### src/rtl/shreg_ctrl.sv
// Byte-exchange controller for the parallel-load shift register: loads a transmit
// word, clocks it out MSB first over WIDTH cycles while shifting in ser_in, reports rx word.
module shreg_ctrl #(
  parameter int unsigned WIDTH = 8
) (
  input  logic             clk,
  input  logic             rst,
  input  logic             start,
  input  logic [WIDTH-1:0] tx_data,
  output logic             ready,
  output logic             busy,
  output logic             done,
  output logic [WIDTH-1:0] rx_data,
  input  logic             ser_in,
  output logic             ser_out,
  output logic             bit_valid,
  output logic             sh_ld,
  output logic [WIDTH-1:0] sh_d,
  output logic             sh_si,
  input  logic             sh_so,
  input  logic [WIDTH-1:0] sh_q
);

  localparam int unsigned CW = (WIDTH > 1) ? $clog2(WIDTH) : 1;
  localparam logic [CW-1:0] LAST = CW'(WIDTH - 1);

  typedef enum logic [1:0] {
    S_IDLE,
    S_LOAD,
    S_SHIFT,
    S_DONE
  } state_t;

  state_t           state_q, state_d;
  logic [CW-1:0]    cnt_q, cnt_d;
  logic [WIDTH-1:0] txr_q, txr_d;
  logic [WIDTH-1:0] rx_q, rx_d;
  logic             done_q, done_d;

  always_ff @(posedge clk or posedge rst) begin
    if (rst) begin
      state_q <= S_IDLE;
      cnt_q   <= '0;
      txr_q   <= '0;
      rx_q    <= '0;
      done_q  <= 1'b0;
    end else begin
      state_q <= state_d;
      cnt_q   <= cnt_d;
      txr_q   <= txr_d;
      rx_q    <= rx_d;
      done_q  <= done_d;
    end
  end

  always_comb begin
    state_d = state_q;
    cnt_d   = cnt_q;
    txr_d   = txr_q;
    rx_d    = rx_q;
    done_d  = 1'b0;
    unique case (state_q)
      S_IDLE: begin
        if (start) begin
          txr_d   = tx_data;
          state_d = S_LOAD;
        end
      end
      S_LOAD: begin
        cnt_d   = '0;
        state_d = S_SHIFT;
      end
      S_SHIFT: begin
        cnt_d = cnt_q + 1'b1;
        if (cnt_q == LAST) state_d = S_DONE;
      end
      S_DONE: begin
        // shreg holds the complete received word during this cycle
        rx_d    = sh_q;
        done_d  = 1'b1;
        state_d = S_IDLE;
      end
      default: state_d = S_IDLE;
    endcase
  end

  always_comb begin
    ready     = (state_q == S_IDLE);
    busy      = (state_q != S_IDLE);
    sh_ld     = (state_q == S_LOAD);
    bit_valid = (state_q == S_SHIFT);
    sh_si     = (state_q == S_SHIFT) ? ser_in : 1'b0;
    ser_out   = (state_q == S_SHIFT) ? sh_so : 1'b0;
    sh_d      = txr_q;
    done      = done_q;
    rx_data   = rx_q;
  end

endmodule
### config.mk
export PLATFORM = asap7
export DESIGN_NAME = shreg_ctrl
export DESIGN_NICKNAME = d
export VERILOG_FILES = /design/src/rtl/shreg_ctrl.sv
export SDC_FILE = /design/constraint.sdc
export NUM_CORES = 1
export LEC_CHECK = 0
export BUFFER_PORTS_ARGS = -buffer_cell BUFx2_ASAP7_75t_R
export CORE_ASPECT_RATIO = 0.9
export CORE_MARGIN = 2
export CORE_UTILIZATION = 49
export CORNER = TC
export CTS_CLUSTER_DIAMETER = 30
export DETAILED_ROUTE_END_ITERATION = 8
export HOLD_SLACK_MARGIN = 15.0
export MAX_ROUTING_LAYER = M5
export PLACE_DENSITY = 0.81
export SYNTH_ARGS = -nofsm -noshare
export SYNTH_HDL_FRONTEND = slang
export SYNTH_SLANG_ARGS = --single-unit
### constraint.sdc
# times in ps, capacitances in fF
create_clock -name clk -period 310 [get_ports clk]
set_input_delay 62 -clock clk [delete_from_list [all_inputs] [get_ports clk]]
set_output_delay 62 -clock clk [all_outputs]
set_load 2 [all_outputs]
==> summary.md <==
| Metric | Value |
|---|---|
| Sink Count | 22 |
| M2 Usage GRT | 0.08459 |
| Routed vias | 1137 |
| Synth top area cells | DFFASRHQNx1 54%, OA21x2 11%, INVx1 5.9%, OR3x1 5.7%, AO21x1 5.1% |
| CTS Root Cell | BUFx2 |
| Die Ht | between 9 and 10 um |
| Clock transition at path regs | roughly 34 ps |
| Hold Vio Cnt, Final | 0 |
| WP data required | between 200 and 250 ps |
| CP top delay family | flip-flops |
| Slew Limit Fails | 0 |
| Syn_area_per_cell | approximately 0.15 um2 |
| Syn Inst Count | about 110 |
| Final clock period utilization by the worst path | 0.9110 |
| Worst slew pin tran | about 180 ps |
| Post-Route WL | 329 um |
| Max-cap violations | 0 |
| WHS Endpoint | sh_d[5]$_DFFE_PP0P_ |
| Crit-path cells | AND2x4 -> INVx1 -> BUFx2 |
| CTS H-tree lvls | 1 |
| Unrepaired setup endpoints after global routing | false |
| Worst reg2reg path endpoint | rx_data[1]$_DFFE_PP0P_ |
| Area Overhead vs Synth | 30.94% |
| WHS Path Cells | 2 |
| Number of core rows | 19 |
| Maximum fanout along the worst path | 11 |
| Post-synth top area share | 0.5396 |
| CP startpoint kind | flop |
| Skew final | a little under 4 ps |
| VDD IR max | roughly 12000 uV |
| Power density cells | between 20000 and 25000 nW/um2 |
| WP data arrival | between 200 and 250 ps |
| Hold WC Path Type | input pin to flop |
| CTS tree | built |
| Placeable Area | approximately 30 um2 |
| Worst hold slack | between 30 and 40 ps |
| Num CTS Buffers | 3 |
| Final setup vio count | 0 |
| Die area | a little over 90 um2 |
| Setup Total Neg Slack | 0 ps |
| CP peak stage delay | a little under 100 ps |
| Outcome | finished clean |
| Dpl hpwl | between 200 and 300 um |
| WL/cell | about 1.6 um |
| Commonest non-fill, non-tap cell in the layout | BUFx2 |
| Critical path class | flop to output port |
| Post-DRT Antenna Nets | 0 |
| Final Instance Count excl. Fillers | approximately 210 |
| Io pins | 44 |
| Most frequent cells in the layout | 46 x BUFx2, 22 x DFFASRHQNx1, 22 x TIEHIx1, 21 x INVx1, 16 x OA21x2 |
| DRC errors left | 0 |
| Post_cts resized | 0 |
| Remaining Overflow, GRT | 0 |
| Initial drt markers | 27 |
| Placed insts | between 200 and 250 |
| Number of distinct library cells after synthesis | 23 |
| Rel. slew slack | 0.4416 |
| Cell accounting for the most synthesized area | DFFASRHQNx1 |
| Final #Nets | approximately 190 |
| Number of buffers added on ports | 43 |
| Vias in the first global route | around 1100 |
| Post-CTS Setup Inserts | 0 |
| Leakage | 13.04 nW |
| Placer Congestion | between 0.5 and 0.6 |
| First-pass GRT wire length | roughly 520 um |
| FF+latch count, synth | 22 |
| N_diodes | 0 |
| Worst skew pair latency | around 46 ps |
| Crit end category | output port |
| Sequential share of the synthesized area | 0.5396 |
| CTS max path bufs | 2 |
| Chip width | between 9 and 10 um |
| Reg2reg start | state_q[0]$_DFFE_PP0P_ |
| Layout cell share with drive strength beyond 1 | 0.4438 |
| Fmax | 3541 MHz |
| Gr usage total | 0.05719 |
| Yosys warning total | 1 |
| Buf+Inv Stages, Crit Path | 2 |
| Worst reg2reg setup slack | approximately 83 ps |
| Register-to-Register Path Depth | 4 |
| Initial core utilization | 0.5166 |
| Post-CTS Hold Buffers | 0 |
| GR Util M4 | 0.01654 |
| Netlist Area Pre-Place | around 15 um2 |
| Fin crit period | ~280 ps |
| M3 Track Usage GR | 0.07909 |
| Drt first pass iters | 3 |
| Vias/cell | roughly 5.5 |
| Largest net degree at the start of global routing | 23 |
| Slowest CP cell | DFFASRHQNx1 |
| Hold Startpoint | tx_data[5] |
| Gr busiest metal | M2 |
==> metrics by stage <==
stage	area, um2	utilization	setup slack (ps)	total power, W
after floorplan	16.37	-	106.5	0.0003590
after global placement	20.02	0.6691	86.98	0.0004046
after detailed placement	20.02	0.6691	84.44	0.0004090
after CTS	20.24	0.6764	27.81	0.0004402
after global routing	20.24	0.6764	17.20	0.0004550
final	20.24	0.6764	27.59	0.0004367
==> cell usage after synthesis <==
| library cell | n |
|---|---|
| DFFASRHQNx1 | 22 |
| INVx1 | 21 |
| OA21x2 | 16 |
| OR3x1 | 10 |
| AO21x1 | 9 |
| BUFx2 | 3 |
| INVx2 | 3 |
| AND2x2 | 2 |
| AND3x1 | 2 |
| BUFx6f | 2 |
| NAND2x1 | 2 |
| OAI21x1 | 2 |
| OR4x1 | 2 |
| AND2x4 | 1 |
| AO21x2 | 1 |
| AO32x2 | 1 |
| AOI21x1 | 1 |
| BUFx12f | 1 |
| NOR2x1 | 1 |
| OA211x2 | 1 |
| OR2x2 | 1 |
| TIEHIx1 | 1 |
| XOR2x2 | 1 |
==> area by class of cell <==
class                           count  area, um2
Fill cell                         183      9.681
Sequential cell                    22      8.340
Multi-Input combinational cell     53      5.205
Timing Repair Buffer               45      3.310
Tap cell                           38      1.108
Inverter                           24      1.094
Tie cell                           22     0.9623
Clock buffer                        3     0.2187
==> state kept, by name (all words and copies together), names as in the netlist <==
name / cells
rx_data: 8
sh_d: 8
cnt_q: 3
state_q: 2
done: 1
==> kinds of logic (layout without fill, tap and decap cells) <==
kind of cell / count (synthesis) / in the layout / synth area share
flops: 22 / 22 / 0.5396
simple gates: 21 / 21 / 0.1245
xor+xnor: 1 / 1 / 0.01038
other cells: 1 / 22 / 0.002830
buf+inv: 30 / 72 / 0.1208
compound gates: 31 / 31 / 0.2019
==> worst max path at each step <==
stage / start / end / slack [ps] / cells after the start
after CTS: state_q[0]$_DFFE_PP0P_ / busy / 28 / 3
after global placement: state_q[0]$_DFFE_PP0P_ / busy / 87 / 3
after global routing: state_q[0]$_DFFE_PP0P_ / busy / 17 / 3
final: state_q[0]$_DFFE_PP0P_ / busy / 28 / 3
after detailed placement: state_q[0]$_DFFE_PP0P_ / busy / 84 / 3
after floorplan: state_q[0]$_DFFE_PP0P_ / ser_out / 107 / 3
==> worst register-to-register path, stage by stage (launching register included) <==
cell and delay, ps:
DFFASRHQNx1 97, BUFx3 44, OR2x2 28, INVx2 18, OA21x2 28
==> per-layer routing <==
metal	wire length, um	part of all wire	up-vias
M5	46	0.14	0
M3	147	0.45	67
M2	110	0.33	593
M7	0	0	-
M1	-	-	441
M6	0	0	0
M4	25	0.076	36
==> power by group <==
part	switching, W	total, W	leakage, nW	internal, W
sequential	0.0000231	0.000166	4.00	0.000142
combinational	0.000118	0.000238	8.84	0.000120
clock	0.0000231	0.0000333	0.205	0.0000102
total	0.000164	0.000437	13.0	0.000273
(Power assumes the default switching activity.)
